<file path="src/rtl/muldiv_seq.sv">
// rtl/muldiv_seq.sv - iterative MIPS multiply/divide sequencer owning HI/LO (optional MULDIV_EARLY_EXIT_EN)
module muldiv_seq #(
  parameter int WIDTH = 32
) (
  input  logic             clk,
  input  logic             rst_n,
  input  logic             start_i,
  input  logic [2:0]       op_i,
  input  logic             flush_i,
  input  logic [WIDTH-1:0] src_a_i,
  input  logic [WIDTH-1:0] src_b_i,
  output logic             stall_o,
  output logic             done_o,
  output logic [WIDTH-1:0] hi_o,
  output logic [WIDTH-1:0] lo_o
);

  localparam int CW = $clog2(WIDTH) + 1;

  typedef enum logic [1:0] {IDLE, CALC, FIXUP, DONE} state_t;

  state_t             state_q, state_d;
  logic [CW-1:0]      cnt_q;
  // mul: {partial product, multiplier}; div: {remainder, dividend/quotient}
  logic [2*WIDTH-1:0] acc_q;
  // mul: |multiplicand|; div: |divisor|
  logic [WIDTH-1:0]   opd_q;
  logic               is_div_q;
  logic               neg_res_q;
  logic               neg_rem_q;
  logic [WIDTH-1:0]   hi_q, lo_q;

  logic               accept, mt_write, early_exit;
  logic               is_signed, a_neg, b_neg;
  logic [WIDTH-1:0]   a_abs, b_abs;
  logic [2*WIDTH-1:0] load_acc, early_acc, step_acc;
  logic [WIDTH:0]     mul_sum;
  logic [WIDTH:0]     div_shift;
  logic [WIDTH+1:0]   div_diff;
  logic [2*WIDTH-1:0] prod_fix;
  logic [WIDTH-1:0]   quo_fix, rem_fix, fix_hi, fix_lo;

  assign accept    = (state_q == IDLE) && start_i && !flush_i && !op_i[2];
  assign mt_write  = (state_q == IDLE) && start_i && !flush_i && (op_i[2:1] == 2'b10);

  assign is_signed = !op_i[0];
  assign a_neg     = is_signed && src_a_i[WIDTH-1];
  assign b_neg     = is_signed && src_b_i[WIDTH-1];
  assign a_abs     = a_neg ? -src_a_i : src_a_i;
  assign b_abs     = b_neg ? -src_b_i : src_b_i;

  assign load_acc  = op_i[1] ? {{WIDTH{1'b0}}, a_abs} : {{WIDTH{1'b0}}, b_abs};
  // Final unsigned result for the trivially-known cases: zero product, or divide-by-zero
  assign early_acc = op_i[1] ? {a_abs, {WIDTH{1'b1}}} : {2*WIDTH{1'b0}};

`ifdef MULDIV_EARLY_EXIT_EN
  assign early_exit = op_i[1] ? (src_b_i == '0) : ((src_a_i == '0) || (src_b_i == '0));
`else
  assign early_exit = 1'b0;
`endif

  // One iteration of shift-add multiply or restoring divide
  always_comb begin
    mul_sum   = {1'b0, acc_q[2*WIDTH-1:WIDTH]} + {1'b0, opd_q};
    div_shift = {acc_q[2*WIDTH-1:WIDTH], acc_q[WIDTH-1]};
    div_diff  = {1'b0, div_shift} - {2'b00, opd_q};
    step_acc  = acc_q;
    if (is_div_q) begin
      if (!div_diff[WIDTH+1])
        step_acc = {div_diff[WIDTH-1:0], acc_q[WIDTH-2:0], 1'b1};
      else
        step_acc = {div_shift[WIDTH-1:0], acc_q[WIDTH-2:0], 1'b0};
    end else begin
      if (acc_q[0])
        step_acc = {mul_sum, acc_q[WIDTH-1:1]};
      else
        step_acc = {1'b0, acc_q[2*WIDTH-1:WIDTH], acc_q[WIDTH-1:1]};
    end
  end

  // Sign correction of the magnitude result and mapping onto HI/LO
  always_comb begin
    prod_fix = neg_res_q ? -acc_q : acc_q;
    quo_fix  = neg_res_q ? -acc_q[WIDTH-1:0] : acc_q[WIDTH-1:0];
    rem_fix  = neg_rem_q ? -acc_q[2*WIDTH-1:WIDTH] : acc_q[2*WIDTH-1:WIDTH];
    if (is_div_q) begin
      fix_hi = rem_fix;
      fix_lo = quo_fix;
    end else begin
      fix_hi = prod_fix[2*WIDTH-1:WIDTH];
      fix_lo = prod_fix[WIDTH-1:0];
    end
  end

  // State register
  always_ff @(posedge clk or negedge rst_n) begin
    if (!rst_n) state_q <= IDLE;
    else        state_q <= state_d;
  end

  // Next state and pipeline handshake; a flush kills stall and done in the same cycle
  always_comb begin
    state_d = state_q;
    stall_o = 1'b0;
    done_o  = 1'b0;
    case (state_q)
      IDLE: begin
        if (accept) begin
          stall_o = 1'b1;
          state_d = early_exit ? FIXUP : CALC;
        end
      end
      CALC: begin
        stall_o = 1'b1;
        if (cnt_q == CW'(1)) state_d = FIXUP;
      end
      FIXUP: begin
        stall_o = 1'b1;
        state_d = DONE;
      end
      DONE: begin
        done_o  = 1'b1;
        state_d = IDLE;
      end
      default: state_d = IDLE;
    endcase
    if (flush_i && (state_q != IDLE)) begin
      state_d = IDLE;
      stall_o = 1'b0;
      done_o  = 1'b0;
    end
  end

  // Operand capture, iteration datapath and HI/LO updates
  always_ff @(posedge clk or negedge rst_n) begin
    if (!rst_n) begin
      cnt_q     <= '0;
      acc_q     <= '0;
      opd_q     <= '0;
      is_div_q  <= 1'b0;
      neg_res_q <= 1'b0;
      neg_rem_q <= 1'b0;
      hi_q      <= '0;
      lo_q      <= '0;
    end else begin
      if (accept) begin
        cnt_q     <= CW'(WIDTH);
        acc_q     <= early_exit ? early_acc : load_acc;
        opd_q     <= op_i[1] ? b_abs : a_abs;
        is_div_q  <= op_i[1];
        neg_res_q <= a_neg ^ b_neg;
        neg_rem_q <= a_neg && op_i[1];
      end else if ((state_q == CALC) && !flush_i) begin
        cnt_q <= cnt_q - CW'(1);
        acc_q <= step_acc;
      end
      if ((state_q == FIXUP) && !flush_i) begin
        hi_q <= fix_hi;
        lo_q <= fix_lo;
      end else if (mt_write) begin
        if (op_i[0]) lo_q <= src_a_i;
        else         hi_q <= src_a_i;
      end
    end
  end

  assign hi_o = hi_q;
  assign lo_o = lo_q;

endmodule

</file>
<file path="config.mk">
export PLATFORM = asap7
export DESIGN_NAME = muldiv_seq
export DESIGN_NICKNAME = d
export VERILOG_FILES = /design/src/rtl/muldiv_seq.sv
export SDC_FILE = /design/constraint.sdc
export NUM_CORES = 1
export LEC_CHECK = 0
export BUFFER_PORTS_ARGS = -buffer_cell BUFx2_ASAP7_75t_R
export CORE_MARGIN = 0.5
export CORE_UTILIZATION = 35
export CORNER = BC
export CTS_CLUSTER_SIZE = 16
export DETAILED_ROUTE_END_ITERATION = 7
export SLEW_MARGIN = 10
export SYNTH_ARGS = -nofsm -noshare
export SYNTH_HDL_FRONTEND = slang
export SYNTH_SLANG_ARGS = --single-unit
</file>
<file path="constraint.sdc">
# times in ps, capacitances in fF
create_clock -name clk -period 430 [get_ports clk]
set_input_delay 0 -clock clk [delete_from_list [all_inputs] [get_ports clk]]
set_output_delay 0 -clock clk [all_outputs]
set_load 10 [all_outputs]
</file>
<file path="asap7_excerpts/config.mk">
# Some lines of asap7/config.mk
# A value set with ?= is a default, which the design's own settings replace.
export DONT_USE_CELLS          = *x1p*_ASAP7* *xp*_ASAP7*
export DONT_USE_CELLS          += SDF* ICG*
export PLACE_DENSITY ?= 0.60
export MIN_ROUTING_LAYER       ?= M2
export MIN_CLK_ROUTING_LAYER   ?= M4
export MAX_ROUTING_LAYER       ?= M7
</file>
<file path="asap7_excerpts/tech.lef">
# Some lines of asap7/lef/asap7_tech_1x_201209.lef
LAYER M2
  TYPE ROUTING ;
  DIRECTION HORIZONTAL ;
  WIDTH 0.018 ;
  PITCH 0.045 0.036 ;
END M2
LAYER M3
  TYPE ROUTING ;
  DIRECTION VERTICAL ;
  PITCH 0.036 ;
  WIDTH 0.018 ;
END M3
LAYER M4
  TYPE ROUTING ;
  DIRECTION HORIZONTAL ;
  PITCH 0.048 ;
  WIDTH 0.024 ;
END M4
LAYER M5
  TYPE ROUTING ;
  DIRECTION VERTICAL ;
  PITCH 0.048 ;
  WIDTH 0.024 ;
END M5
LAYER M6
  TYPE ROUTING ;
  DIRECTION HORIZONTAL ;
  PITCH 0.064 ;
  WIDTH 0.032 ;
END M6
LAYER M7
  TYPE ROUTING ;
  DIRECTION VERTICAL ;
  PITCH 0.064 ;
  WIDTH 0.032 ;
  TYPE ROUTING ;
  DIRECTION VERTICAL ;
END M7
# Some lines of asap7/lef/asap7sc7p5t_28_R_1x_220121a.lef
SITE asap7sc7p5t
  CLASS CORE ;
  SIZE 0.054 BY 0.270 ;
END asap7sc7p5t
</file>
<file path="asap7_excerpts/setRC.tcl">
# Some lines of asap7/setRC.tcl
# kohm/um and fF/um, for estimates until the routed wires are extracted.
set_layer_rc -layer M2 -resistance 4.62311E-02 -capacitance 1.84542E-01
set_layer_rc -layer M3 -resistance 3.63251E-02 -capacitance 1.53955E-01
set_layer_rc -layer M4 -resistance 2.03083E-02 -capacitance 1.89434E-01
set_layer_rc -layer M5 -resistance 1.93005E-02 -capacitance 1.71593E-01
set_layer_rc -layer M6 -resistance 1.18619E-02 -capacitance 1.76146E-01
set_layer_rc -layer M7 -resistance 1.25311E-02 -capacitance 1.47030E-01
set_wire_rc -signal -resistance 3.23151E-02 -capacitance 1.73323E-01
set_wire_rc -clock -resistance 5.13971E-02 -capacitance 1.44549E-01
</file>
<file path="asap7_excerpts/cells.lib">
/* An excerpt, not the whole library; the values are those that the flow read. It holds, for a
   selection of cell families, the type with the most total area after synthesis of the first run.
   Some cells of the worst setup path after synthesis of the first run are included. Delay tables
   are given for some arcs of that path, cut to the rows and columns near its slews and loads. Of an
   arc's conditions, only those that set its delay on the path are kept. All files have the units
   and conditions of the first. Everything else is left out. */
/* asap7/lib/NLDM/asap7sc7p5t_AO_RVT_FF_nldm_211120.lib.gz */
library (asap7sc7p5t_AO_RVT_FF_nldm_211120) {
  delay_model : table_lookup;
  capacitive_load_unit (1,ff);
  leakage_power_unit : "1pW";
  time_unit : "1ps";
  voltage_unit : "1V";
  input_threshold_pct_fall : 50;
  input_threshold_pct_rise : 50;
  nom_temperature : 0;
  nom_voltage : 0.77;
  output_threshold_pct_fall : 50;
  output_threshold_pct_rise : 50;
  slew_lower_threshold_pct_fall : 10;
  slew_lower_threshold_pct_rise : 10;
  slew_upper_threshold_pct_fall : 90;
  slew_upper_threshold_pct_rise : 90;
  operating_conditions (PVT_0P77V_0C) {
    process : 1;
    temperature : 0;
    voltage : 0.77;
  }
  lu_table_template (delay_template_7x7_x1) {
    variable_1 : input_net_transition;
    variable_2 : total_output_net_capacitance;
  }
  cell (AO21x1_ASAP7_75t_R) {
    area : 0.08748;
    leakage_power () {
      value : 82.0151;
    }
    pin (Y) {
      direction : output;
      function : "(A1 * A2) + (B)";
    }
    pin (A1) {
      direction : input;
      capacitance : 0.620008;
    }
    pin (A2) {
      direction : input;
      capacitance : 0.634173;
    }
    pin (B) {
      direction : input;
      capacitance : 0.634463;
    }
  }
  cell (AO221x1_ASAP7_75t_R) {
    area : 0.1458;
    pin (Y) {
      direction : output;
      function : "(A1 * A2) + (B1 * B2) + (C)";
      timing () {
        related_pin : "A1";
        timing_sense : positive_unate;
        timing_type : combinational;
        when : "(A2 * !B1 * !B2 * !C)";
        cell_rise (delay_template_7x7_x1) {
          index_1 ("5, 10, 20");
          index_2 ("0.72, 1.44, 2.88");
          values ( \
            "19.8954, 22.4486, 26.8362", \
            "21.2331, 23.7897, 28.1903", \
            "24.2668, 26.8135, 31.1992" \
          );
        }
      }
    }
    pin (A1) {
      direction : input;
      capacitance : 0.524398;
    }
    pin (A2) {
      direction : input;
      capacitance : 0.490212;
    }
    pin (B1) {
      direction : input;
      capacitance : 0.570435;
    }
    pin (B2) {
      direction : input;
      capacitance : 0.537586;
    }
    pin (C) {
      direction : input;
      capacitance : 0.534412;
    }
  }
}
/* asap7/lib/NLDM/asap7sc7p5t_INVBUF_RVT_FF_nldm_220122.lib.gz */
library (asap7sc7p5t_INVBUF_RVT_FF_nldm_211120) {
  lu_table_template (delay_template_7x7_x1) {
    variable_1 : input_net_transition;
    variable_2 : total_output_net_capacitance;
  }
  cell (INVx1_ASAP7_75t_R) {
    area : 0.04374;
    pin (Y) {
      direction : output;
      function : "!A";
      timing () {
        related_pin : "A";
        timing_sense : negative_unate;
        timing_type : combinational;
        cell_rise (delay_template_7x7_x1) {
          index_1 ("20, 40, 80");
          index_2 ("0.72, 1.44, 2.88, 5.76");
          values ( \
            "8.68634, 11.5546, 16.0743, 23.6779", \
            "11.5826, 15.3862, 21.4407, 30.6086", \
            "15.5679, 20.7902, 28.861, 41.2033" \
          );
        }
      }
    }
    pin (A) {
      direction : input;
      capacitance : 0.683716;
    }
  }
}
/* asap7/lib/NLDM/asap7sc7p5t_OA_RVT_FF_nldm_211120.lib.gz */
library (asap7sc7p5t_OA_RVT_FF_nldm_211120) {
  lu_table_template (delay_template_7x7_x1) {
    variable_1 : input_net_transition;
    variable_2 : total_output_net_capacitance;
  }
  cell (OAI21x1_ASAP7_75t_R) {
    area : 0.11664;
    pin (Y) {
      direction : output;
      function : "(!A1 * !A2) + (!B)";
      timing () {
        related_pin : "A1";
        timing_sense : negative_unate;
        timing_type : combinational;
        cell_rise (delay_template_7x7_x1) {
          index_1 ("10, 20");
          index_2 ("0.72, 1.44, 2.88");
          values ( \
            "9.12952, 11.0154, 14.7337", \
            "11.6419, 13.9745, 17.9575" \
          );
        }
      }
    }
    pin (A1) {
      direction : input;
      capacitance : 1.23921;
    }
    pin (A2) {
      direction : input;
      capacitance : 1.07892;
    }
    pin (B) {
      direction : input;
      capacitance : 1.37889;
    }
  }
}
/* asap7/lib/NLDM/asap7sc7p5t_SIMPLE_RVT_FF_nldm_211120.lib.gz */
library (asap7sc7p5t_SIMPLE_RVT_FF_nldm_250407) {
  lu_table_template (delay_template_7x7) {
    variable_1 : input_net_transition;
    variable_2 : total_output_net_capacitance;
  }
  cell (AND2x2_ASAP7_75t_R) {
    area : 0.08748;
    cell_leakage_power : 91.3895;
    leakage_power () {
      value : 91.3895;
    }
    pin (Y) {
      direction : output;
      function : "(A * B)";
    }
    pin (A) {
      direction : input;
      capacitance : 0.565527;
    }
    pin (B) {
      direction : input;
      capacitance : 0.577011;
    }
  }
  cell (XNOR2x2_ASAP7_75t_R) {
    area : 0.16038;
    cell_leakage_power : 154.365;
    leakage_power () {
      value : 154.365;
    }
    pin (Y) {
      direction : output;
      function : "(A * B) + (!A * !B)";
      timing () {
        related_pin : "B";
        timing_sense : negative_unate;
        timing_type : combinational;
        when : "!A";
        cell_fall (delay_template_7x7) {
          index_1 ("10, 20, 40");
          index_2 ("1.44, 2.88, 5.76");
          values ( \
            "25.7601, 28.3497, 32.6001", \
            "27.6704, 30.2613, 34.5213", \
            "30.3133, 32.8804, 37.1038" \
          );
        }
      }
    }
    pin (A) {
      direction : input;
      capacitance : 1.08224;
    }
    pin (B) {
      direction : input;
      capacitance : 1.01434;
    }
  }
}
/* asap7/lib/NLDM/asap7sc7p5t_SEQ_RVT_FF_nldm_220123.lib */
library (asap7sc7p5t_SEQ_RVT_FF_nldm_220123) {
  lu_table_template (delay_template_7x7) {
    variable_1 : input_net_transition;
    variable_2 : total_output_net_capacitance;
  }
  cell (DFFASRHQNx1_ASAP7_75t_R) {
    area : 0.37908;
    leakage_power () {
      value : 190.671;
    }
    pin (QN) {
      direction : output;
      function : "IQN";
      timing () {
        related_pin : "CLK";
        timing_sense : non_unate;
        timing_type : rising_edge;
        cell_fall (delay_template_7x7) {
          index_1 ("5, 10, 20");
          index_2 ("2.88, 5.76");
          values ( \
            "46.7566, 56.3899", \
            "48.2945, 57.9249", \
            "51.0991, 60.73" \
          );
        }
      }
    }
    pin (CLK) {
      direction : input;
      capacitance : 0.503152;
    }
    pin (D) {
      direction : input;
      capacitance : 0.623429;
    }
    pin (RESETN) {
      direction : input;
      capacitance : 0.802909;
    }
    pin (SETN) {
      direction : input;
      capacitance : 1.16446;
    }
    ff (IQN,IQNN) {
      clear : "!SETN";
      clocked_on : "CLK";
      next_state : "!D";
      preset : "!RESETN";
    }
  }
}
</file>
### Cells and area after synthesis of the first run, for the excerpt's cell types

Cells by type:

| cell type | number | area of all instances (um^2) |
|---|---|---|
| DFFASRHQNx1 | 171 | 64.823 |
| XNOR2x2 | 232 | 37.208 |
| AND2x2 | 211 | 18.458 |
| AO21x1 | 195 | 17.059 |
| INVx1 | 155 | 6.780 |
| OAI21x1 | 36 | 4.199 |
| AO221x1 | 25 | 3.645 |
| types not in the excerpt (35) | 1182 | 123.668 |
| total | 2207 | 275.839 |

### Worst setup path after synthesis of the first run, arc by arc

OpenSTA, ideal clock, no wires.

| start of the path | value |
|---|---|
| path kind | register -> register |
| clock arrival at the launching flip-flop | 0.0 ps |

Arc by arc:

| cell type | arc | edges | slew at the input (ps) | fanout | load (fF) | cell delay (ps) | output arrival (ps) |
|---|---|---|---|---|---|---|---|
| DFFASRHQNx1 | CLK to QN | rise to fall | 0.0 | 3 | 3.30 | 46.6 | 46.6 |
| BUFx2 | A to Y | fall to fall | 28.8 | 10 | 7.46 | 28.4 | 75.1 |
| NOR2x1 | B to Y | fall to rise | 21.8 | 1 | 1.65 | 12.9 | 87.9 |
| FAx1 | CI to CON | rise to fall | 17.2 | 2 | 1.76 | 19.0 | 106.9 |
| INVx1 | A to Y | fall to rise | 30.7 | 1 | 1.65 | 14.4 | 121.3 |
| FAx1 | CI to CON | rise to fall | 17.6 | 2 | 2.00 | 20.1 | 141.4 |
| MAJx2 | C to Y | fall to fall | 31.5 | 1 | 1.08 | 24.9 | 166.3 |
| MAJx2 | C to Y | fall to fall | 8.0 | 4 | 3.34 | 23.5 | 189.8 |
| OAI21x1 | A1 to Y | fall to rise | 14.1 | 1 | 0.61 | 9.8 | 199.6 |
| OA21x2 | A1 to Y | rise to rise | 11.6 | 5 | 3.39 | 21.0 | 220.7 |
| AO221x1 | A1 to Y | rise to rise | 14.4 | 2 | 1.62 | 25.7 | 246.3 |
| AO221x1 | B2 to Y | rise to rise | 14.9 | 1 | 1.01 | 19.6 | 265.9 |
| XNOR2x2 | B to Y | rise to fall | 11.5 | 2 | 1.73 | 26.6 | 292.4 |
| OR3x1 | C to Y | fall to fall | 9.4 | 1 | 0.60 | 20.1 | 312.6 |
| AND3x1 | B to Y | fall to fall | 8.1 | 1 | 0.53 | 11.4 | 323.9 |
| AO221x1 | C to Y | fall to fall | 5.6 | 1 | 0.62 | 20.8 | 344.7 |

| at the end point | value |
|---|---|
| data arrival time | 344.7 ps |
| data required time | 424.3 ps |
| path slack | 79.6 ps |

==> results by group, run 1 <==
STA
  • RSZ-0062 raised after global routing: no
  • Least-Margin Pin Slew: 325 ps
  • Worst slew margin: -1.71%
  • Achievable frequency: 2.70 GHz
  • Setup Viol. Count Final: 0
  • Final WS setup: 59.8 ps
  • Final max-slew violation count: 15
  • Setup TNS: 0 ps
  • Final hold violations: 1
  • Fin crit share: 86.1%
  • Hold WS: -2.06 ps
  • Fin crit period: 370 ps
  • Setup Skew: 8.32 ps

Critical path
  • Worst setup SP type: flop
  • Worst EP arrival: 417 ps
  • WP data required: 476 ps
  • CP most frequent cell: AO21x1
  • CP Class: reg -> reg
  • Worst path slowest cell: DFFASRHQNx1
  • CP max stage delay: 71 ps
  • CP Max Fanout: 27
  • CP Capture Type: flop
  • Worst-path cell chain: INVx1 -> AO21x1 -> AO32x1 -> AO21x1 -> OA21x2 -> OR3x1 -> BUFx3 -> AND2x2 -> XNOR2x2 -> AO21x1 -> OAI21x1

Power and ir drop
  • Part of the power in registers: 19.1%
  • Peak supply drop: 0.00645 V
  • Clock share of power: 11.4%
  • PD cells: 20600 nW/um^2
  • Total power: 6560 uW
  • Net Sw Frac: 44.4%
  • Int Pwr: 3650 uW
  • Leak pwr: 0.203 uW
  • Combinational power share: 69.5%
  • NetSw: 2910 uW

Worst hold path
  • Hold Crit Class: in -> async

Yosys
  • Synth warn: 1
  • Distinct cells, synth: 42
  • Mapped Cells: 2207
  • Sequential area share after synthesis: 23.5%
  • Synthesis-stage register bit count: 171
  • Mapped Area: 276 um^2
  • Share of async-settable or async-resettable flops after synthesis: 100%
  • Avg Cell Area, Syn: 0.125 um^2
  • Most used DFF post-synth: DFFASRHQNx1

Finish
  • Final #Nets: 2722
  • Commonest cells after routing, fill and taps aside: 373 x BUFx2, 232 x XNOR2x2, 211 x AND2x2
  • P&R area growth vs syn: 15.6%
  • Fillers: 3873
  • Fin area: 319 um^2
  • Antenna diodes: 0
  • Final Instance Count excl. Fillers: 2919
  • Share of post-route cells with drive strength above 1: 49.9%
  • Commonest non-fill, non-tap cell in the layout: BUFx2

Clocking
  • CTS root buf: BUFx8
  • H-tree depth: 4
  • TritonCTS Buffers: 17
  • Bufs on Longest Clock Path: 2
  • Clk sink count: 171
  • TritonCTS clock tree: done
  • # resized after CTS: 0
  • Clock transition at path regs: 12 ps
  • Clock latency on the worst-skew pair: 67 ps

Route
  • First drt pass iteration count: 4
  • M4 routed WL: 1130 um
  • Iteration-0 DRC Markers: 575
  • Post-DR wirelength/cell: 2.98 um
  • Post-route DRC violation count: 0
  • Detailed Route WL: 8700 um
  • Wl on M2: 3090 um
  • M3 wire length: 4260 um
  • Via count: 23800
  • Via density: 8.16
  • Routed Antenna Nets: 0

Floorplanning
  • Core footprint: 779 um^2
  • Overall die height: 29.1 um
  • Io pins: 137
  • Num rows: 103
  • Initial Util: 35.4%
  • Die Area: 845 um^2
  • Die width: 29.1 um

Placed design
  • Dpl ws: 74.1 ps
  • Placed standard-cell area: 293 um^2
  • GPL Wtd Cong: 0.623
  • PortBufs: 136
  • HPWL after detailed placement: 6390 um
  • # placed instances: 2649

Run status
  • Outcome: complete, but fails checks
  • Failing checks: negative hold slack, max-slew violations

GRT
  • Global-route wire length before repair: 12600 um
  • Global route overflow: 0
  • Largest net degree at the start of global routing: 79
  • Vias in the first global route: 20900
  • Gr usage total: 12.1%

Run
  • Max Cap Viol: 0
## kinds of logic (layout without fill, tap and decap cells)
kind of cell | Yosys count | after routing | synth area share (%)
adders and majority gates | 38 | 38 | 1.89
buffers and inverters | 339 | 623 | 7.32
and+or+nand+nor | 688 | 688 | 22.6
xor gates and xnor gates | 278 | 278 | 16.2
AOI/OAI and AO/OA | 692 | 692 | 28.5
other | 1 | 171 | 0.0159
DFF | 171 | 171 | 23.5
## critical path, delay by kind of cell (launching register included)
| kind | cells | cell delay, ps |
|---|---|---|
| compound gates | 6 | 126 |
| xor+xnor | 1 | 18 |
| buf+inv | 2 | 56 |
| flops | 1 | 71 |
| simple gates | 2 | 55 |
## path summary, 6_finish.rpt
| check | endpoint | cells past startpoint | startpoint | slack, ps |
|---|---|---|---|---|
| worst min-delay path | acc_q[54] | 5 | rst_n | -2 |
| max in group asynchronous | hi_o[9] | 6 | rst_n | 269 |
| min in group clk | hi_o[21] | 6 | src_a_i[21] | 4 |
| worst max-delay path | acc_q[35] | 11 | acc_q[40] | 60 |
| worst min register to register | acc_q[20] | 1 | acc_q[20] | 50 |
| worst max register to register | acc_q[35] | 11 | acc_q[40] | 60 |
## cell type report
| type | count | area [um^2] | share of cell area (%) |
|---|---|---|---|
| well taps | 258 | 7.52 | 2.36 |
| flip-flops and latches | 171 | 64.8 | 20.3 |
| clock inverters | 11 | 1.97 | 0.618 |
| clock buffers | 21 | 6.24 | 1.96 |
| multi-input cells | 1696 | 191 | 59.9 |
| repair buffers | 434 | 32.9 | 10.3 |
| inverters | 157 | 6.90 | 2.16 |
| tie cells | 171 | 7.48 | 2.35 |
## state kept, by name, indices dropped and copies added, names as in the netlist
register / count
cnt_q: 6
hi_o: 32
neg_res_q: 1
acc_q: 64
is_div_q: 1
neg_rem_q: 1
lo_o: 32
state_q: 2
opd_q: 32
## through the flow
stage	util, %	hold WS (ps)
finish	40.9	-2.06
floorplan	-	-16.9
global route	40.9	0.467
CTS	40.9	0.0706
detailed placement	37.6	9.14
global placement	37.6	9.68
## synth_stat cells (3+ instances only)
library cell / n / area, um^2
AOI211x1: 12 / 2.10
AND5x1: 14 / 1.63
NOR2x1: 31 / 2.71
OA22x2: 12 / 1.75
FAx1: 3 / 0.612
OAI21x1: 36 / 4.20
NAND2x1: 130 / 11.4
MAJx2: 35 / 4.59
AO211x2: 4 / 0.933
INVx1: 155 / 6.78
AND3x1: 82 / 7.17
NAND3x1: 5 / 0.802
XNOR2x2: 232 / 37.2
OR2x2: 70 / 6.12
OA21x2: 101 / 10.3
AO222x2: 8 / 1.40
NOR3x1: 4 / 0.642
AO31x2: 3 / 0.700
OR5x1: 6 / 0.700
OA211x2: 122 / 14.2
OR4x1: 24 / 2.45
OA222x2: 9 / 1.57
AND4x1: 46 / 4.69
BUFx2: 180 / 13.1
XOR2x2: 45 / 7.22
OR3x1: 65 / 5.69
OA31x2: 5 / 1.09
AOI22x1: 6 / 0.875
AO22x1: 12 / 1.57
AO221x1: 25 / 3.65
AOI21x1: 111 / 12.9
AND2x2: 211 / 18.5
DFFASRHQNx1: 171 / 64.8
AO32x1: 23 / 2.68
AO21x1: 195 / 17.1
AOI221x1: 5 / 1.02
## layer usage
layer / share of wire (%) / up-vias / global-route usage, %
M6: 0 / 0 / 0
M5: 2.4 / 0 / 2.55
M1: - / 8416 / -
M4: 13 / 216 / 4.33
M2: 36 / 13400 / 27.8
M3: 49 / 1836 / 24.4
M7: 0 / - / 0
## power groups by stage
stage	clock [uW]	combinational [uW]	sequential, uW
2_1_floorplan	0	4040	1070
3_3_place_gp	0	4440	1250
3_5_place_dp	0	4460	1250
4_1_cts	750	4530	1240
5_1_grt	770	4690	1270
6_report	748	4560	1250
## timing repair
item | in CTS | in global routing
hold endpoints to repair | 194 | 0
endpoints found under the setup margin | 0 | 0
setup buffers | 0 | 0
hold buffers | 238 | 0
Power figures use the tool's default switching activity.
==> inputs of run 2 (changes only) <==
--- a/config.mk
+++ b/config.mk
@@ -11,7 +11,7 @@
 export CORNER = BC
 export CTS_CLUSTER_SIZE = 16
 export DETAILED_ROUTE_END_ITERATION = 7
-export SLEW_MARGIN = 10
+export SLEW_MARGIN = 20
 export SYNTH_ARGS = -nofsm -noshare
 export SYNTH_HDL_FRONTEND = slang
 export SYNTH_SLANG_ARGS = --single-unit
==> constraint.sdc (replaced) <==
# times in ps, capacitances in fF
create_clock -name clk -period 480 [get_ports clk]
set_input_delay 0 -clock clk [delete_from_list [all_inputs] [get_ports clk]]
set_output_delay 0 -clock clk [all_outputs]
set_load 10 [all_outputs]
==> run 2 against run 1 <==
Net effect:
- the flow now finishes without violations
- critical path depth stayed put
- register-to-register slack improved by 25 ps
- highest routed layer is now M7
- critical endpoint is now acc_q[39]
- die area unchanged
==> results by group, run 2 (synthesis results as in run 1) <==
Route
  • Uppermost layer routed: M7
  • M3 wire length: 4190 um
  • Post-route DRC violation count: 0
  • Iteration-0 DRC Markers: 749
  • Via count: 23800
  • Post-DR wirelength/cell: 2.97 um
  • Detailed Route WL: 8610 um
  • Wl on M2: 3210 um
  • Via density: 8.19
  • M4 routed WL: 1000 um
  • First drt pass iteration count: 4
  • Routed Antenna Nets: 0

Critical path
  • RR Startpoint: acc_q[57]
  • CP Max Fanout: 39
  • WP data required: 531 ps
  • CP Buf/Inv Count: 2
  • Reg-to-reg endpoint: acc_q[39]
  • R2R depth: 11
  • CP Capture Type: flop
  • Setup crit end: acc_q[39]
  • Worst setup SP type: flop
  • FF-to-FF setup slack: 84 ps
  • CP most frequent cell: OR3x1
  • Critical Path Start: acc_q[57]
  • CP max stage delay: 79 ps
  • CP Class: reg -> reg
  • Critical path depth: 11
  • Worst EP arrival: 446 ps
  • Largest delay contributor family on the critical path: compound AO/OA/AOI/OAI gates
  • Worst path slowest cell: DFFASRHQNx1
  • Worst-path cell chain: INVx1 -> OA211x2 -> OR3x1 -> MAJx2 -> AO221x1 -> OR3x1 -> BUFx3 -> AND2x2 -> XNOR2x2 -> AO21x1 -> OA21x2

Floorplanning
  • Overall die height: 29.1 um
  • Num rows: 103
  • Die width: 29.1 um
  • Core footprint: 779 um^2
  • Die Area: 845 um^2
  • Initial Util: 35.4%
  • Io pins: 137

Worst hold path
  • Hold Crit Class: in -> reg

STA
  • Final hold violations: 0
  • Fin crit period: 396 ps
  • Fin crit share: 82.4%
  • Final max-slew violation count: 0
  • Setup Viol. Count Final: 0
  • RSZ-0062 raised after global routing: no
  • Setup TNS: 0 ps
  • Achievable frequency: 2.53 GHz
  • Hold WS: 5.92 ps
  • Least-Margin Pin Slew: 183 ps
  • Setup Skew: 11.0 ps
  • Worst slew margin: 42.9%

Clocking
  • Clock transition at path regs: 13 ps
  • TritonCTS Buffers: 17
  • Clock latency on the worst-skew pair: 68 ps
  • # resized after CTS: 0
  • TritonCTS clock tree: done
  • Clk sink count: 171
  • H-tree depth: 4
  • Cts hold-fix bufs: 243
  • CTS root buf: BUFx8
  • Bufs on Longest Clock Path: 2
  • Post-CTS setup buffer count: 0

Finish
  • Commonest cells after routing, fill and taps aside: 380 x BUFx2, 232 x XNOR2x2, 211 x AND2x2
  • Max reg flops: 64
  • P&R area growth vs syn: 14.9%
  • Share of post-route cells with drive strength above 1: 49.6%
  • FF+latch area: 64.8 um^2
  • Antenna diodes: 0
  • Final #Nets: 2706
  • Commonest non-fill, non-tap cell in the layout: BUFx2
  • Biggest register: acc_q
  • Area of the multi-input gates: 191 um^2
  • Fillers: 3872

Placed design
  • GPL Wtd Cong: 0.604
  • PortBufs: 136
  • HPWL after detailed placement: 6290 um

Run status
  • Outcome: completed

GRT
  • Global route overflow: 0
  • Gr usage total: 12.0%
  • Largest net degree at the start of global routing: 87
  • Global-route wire length before repair: 12500 um
  • Vias in the first global route: 20900

Power and ir drop
  • NetSw: 2600 uW
  • PD cells: 18300 nW/um^2
  • Clock share of power: 11.0%
  • Peak supply drop: 0.00687 V
  • Net Sw Frac: 44.7%
  • Part of the power in registers: 20.9%
  • Leak pwr: 0.200 uW
  • Combinational power share: 68.1%
  • Int Pwr: 3210 uW

Run
  • Max Cap Viol: 0
-- run 2: final cells by class --
| cell class | count | area share, % |
|---|---|---|
| repair buffers | 418 | 10.0 |
| tie cells | 171 | 2.36 |
| inverters | 157 | 2.18 |
| flip-flops and latches | 171 | 20.4 |
| multi-input cells | 1696 | 60.2 |
| clock buffers | 20 | 1.83 |
| clock inverters | 12 | 0.589 |
| well taps | 258 | 2.37 |
-- run 2: worst register-to-register path: stages (launching register included) --
cell         delay [ps]
DFFASRHQNx1          79
INVx1                31
OA211x2              37
OR3x1                23
MAJx2                21
AO221x1              27
OR3x1                23
BUFx3                28
AND2x2               64
XNOR2x2              21
AO21x1               13
OA21x2               16
-- run 2: worst min-delay path by stage --
stage | endpoint | cells after the start | slack [ps] | startpoint
5_1_grt | acc_q[24] | 6 | 2 | src_b_i[24]
3_3_place_gp | acc_q[54] | 2 | 17 | rst_n
3_5_place_dp | acc_q[54] | 2 | 19 | rst_n
6_report | lo_o[25] | 6 | 6 | src_a_i[25]
4_1_cts | opd_q[6] | 6 | 0.03 | src_a_i[6]
2_1_floorplan | acc_q[0] | 0 | -17 | rst_n
-- run 2: layer usage --
metal / track usage, % / vias to the layer above
M1: - / 8384
M4: 3.17 / 204
M2: 28.8 / 13300
M6: 0.141 / 2
M5: 2.56 / 4
M3: 23.9 / 1833
M7: 0.131 / -
-- run 2: metrics by stage --
step	total power [uW]	util, %	cell area [um^2]	worst slack [ps]	instances
detailed placement	5080	37.3	291	103	2625
global placement	5060	37.3	291	105	2625
CTS	5780	40.6	316	95.1	2900
floorplan	4570	-	283	130	2377
global route	5970	40.7	317	83.8	2903
finish	5820	40.7	317	84.5	2903
-- run 2: power by group through the flow --
| stage | clock [uW] | sequential [uW] | combinational, uW |
|---|---|---|---|
| global route | 661 | 1230 | 4080 |
| CTS | 644 | 1210 | 3930 |
| global placement | 0 | 1210 | 3850 |
| floorplan | 0 | 955 | 3620 |
| finish | 640 | 1210 | 3960 |
| detailed placement | 0 | 1220 | 3860 |
==> inputs of run 3 (changes only) <==
==> constraint.sdc (replaced) <==
# times in ps, capacitances in fF
create_clock -name clk -period 355 [get_ports clk]
set_input_delay 0 -clock clk [delete_from_list [all_inputs] [get_ports clk]]
set_output_delay 0 -clock clk [all_outputs]
set_load 10 [all_outputs]
==> run 3 against run 2 <==
Net effect:
- highest routed layer is now M6
- sequential share of layout area is 0.40 points lower
- critical path type unchanged
- clock skew decreased by 1.5 ps
- combinational power increased by 44%
- routed wire length is 1.3% higher
- clock power increased by 35%
- cell area increased by 2.0%
- worst hold slack worse by 2.3 ps
- power rose by 37%
==> results by group, run 3 (synthesis results as in run 1) <==
Placed design
  • HPWL after detailed placement: 6540 um
  • GPL Wtd Cong: 0.618
  • # placed instances: 2705
  • PortBufs: 136
  • Dpl ws: 2.38 ps

Floorplanning
  • Die Area: 845 um^2
  • Io pins: 137
  • Overall die height: 29.1 um
  • Die width: 29.1 um
  • Num rows: 103
  • Core footprint: 779 um^2
  • Initial Util: 35.4%

Critical path
  • Worst EP arrival: 397 ps
  • CP Max Fanout: 5
  • CP Capture Type: flop
  • CP Class: reg -> reg
  • Worst setup SP type: flop
  • WP data required: 401 ps

GRT
  • M3 Usage GRT: 24.9%
  • M4 Use GR: 3.45%
  • Busiest grt layer: M2
  • Largest net degree at the start of global routing: 81
  • M2 Use GR: 28.0%
  • Vias in the first global route: 21100
  • Global-route wire length before repair: 12600 um
  • Global route overflow: 0
  • Gr usage total: 12.1%

Route
  • Post-DR wirelength/cell: 2.95 um
  • Detailed Route WL: 8720 um
  • Via count: 23900
  • First drt pass iteration count: 4
  • Post-route DRC violation count: 0
  • Iteration-0 DRC Markers: 565
  • Via density: 8.08
  • Routed Antenna Nets: 0

STA
  • Hold WS: 3.66 ps
  • Setup Skew: 9.52 ps
  • Final hold violations: 0
  • Final WS setup: 3.97 ps
  • Final max-slew violation count: 0
  • Fin crit period: 351 ps
  • Fin crit share: 98.9%
  • RSZ-0062 raised after global routing: no
  • Setup TNS: 0 ps
  • Achievable frequency: 2.85 GHz
  • Least-Margin Pin Slew: 174 ps
  • Setup Viol. Count Final: 0
  • Worst slew margin: 45.7%

Finish
  • Final core occ: 41.5%
  • P&R area growth vs syn: 17.2%
  • Biggest register: acc_q
  • Final Instance Count excl. Fillers: 2958
  • Commonest non-fill, non-tap cell in the layout: BUFx2
  • Antenna diodes: 0
  • Max reg flops: 64
  • Final #Nets: 2761
  • Commonest cells after routing, fill and taps aside: 353 x BUFx2, 232 x XNOR2x2, 211 x AND2x2
  • Share of post-route cells with drive strength above 1: 50.7%

Clocking
  • Clock transition at path regs: 14 ps
  • Bufs on Longest Clock Path: 2
  • TritonCTS Buffers: 17
  • TritonCTS clock tree: done
  • Clock latency on the worst-skew pair: 67 ps
  • CTS root buf: BUFx8
  • Clk sink count: 171
  • H-tree depth: 4

Run
  • Max Cap Viol: 0

Worst hold path
  • Hold Crit Class: in -> reg

Run status
  • Outcome: completed

Power and ir drop
  • Peak supply drop: 0.00703 V
  • Leak pwr: 0.207 uW
  • PD cells: 24700 nW/um^2
## run 3: cell type report
class / count / area [um^2]
inverter: 157 / 6.91
tie: 171 / 7.48
tap: 258 / 7.52
fill: 3888 / 456
clock inverter: 14 / 2.96
multi-input combinational: 1696 / 191
sequential: 171 / 64.8
timing repair buffer: 473 / 37.2
clock buffer: 18 / 5.48
## run 3: repair_timing
action,in CTS,in global routing
setup endpoints to repair,1,1
endpoints found under the hold margin,300,13
gates resized for setup,1,0
hold buffers,217,1
setup buffers,0,2
pin swaps,0,3
## run 3: final timing paths
kind | cells after the start | from | endpoint | slack, ps
setup / recovery | 14 | opd_q[0] | acc_q[62] | 4
hold / removal | 7 | src_b_i[7] | opd_q[7] | 4
setup reg to reg | 14 | opd_q[0] | acc_q[62] | 4
hold reg to reg | 1 | acc_q[20] | acc_q[20] | 50
max in group asynchronous | 7 | rst_n | lo_o[16] | 271
min in group asynchronous | 6 | rst_n | acc_q[51] | 8
## run 3: power by group
part	internal [uW]	switching, uW
clock network	478	387
registers	1080	336
logic	2880	2840
## run 3: metal layers
layer  share of wire (%)  vias to the layer above  routed length [um]
M7                     0                        -                   0
M6                  0.13                        0                  11
M5                   2.6                        4                 229
M4                    13                      229                1100
M3                    49                     1826                4310
M2                    35                    13400                3070
M1                     -                     8494                   -
## run 3: stage by stage
step                power, uW  area (um^2)
finish                   7990          323
global route             8190          323
floorplan                6190          283
global placement         6990          298
detailed placement       7020          298
CTS                      7950          323
## run 3: worst max-delay path, cell delays in order, from the launching register on
cell	delay, ps
DFFASRHQNx1	50
NOR2x1	18
FAx1	23
INVx1	15
FAx1	26
MAJx2	23
MAJx2	22
OAI21x1	9
OA21x2	24
AO221x1	29
AO221x1	24
XNOR2x2	23
OR3x1	12
AND3x1	17
AO221x1	16
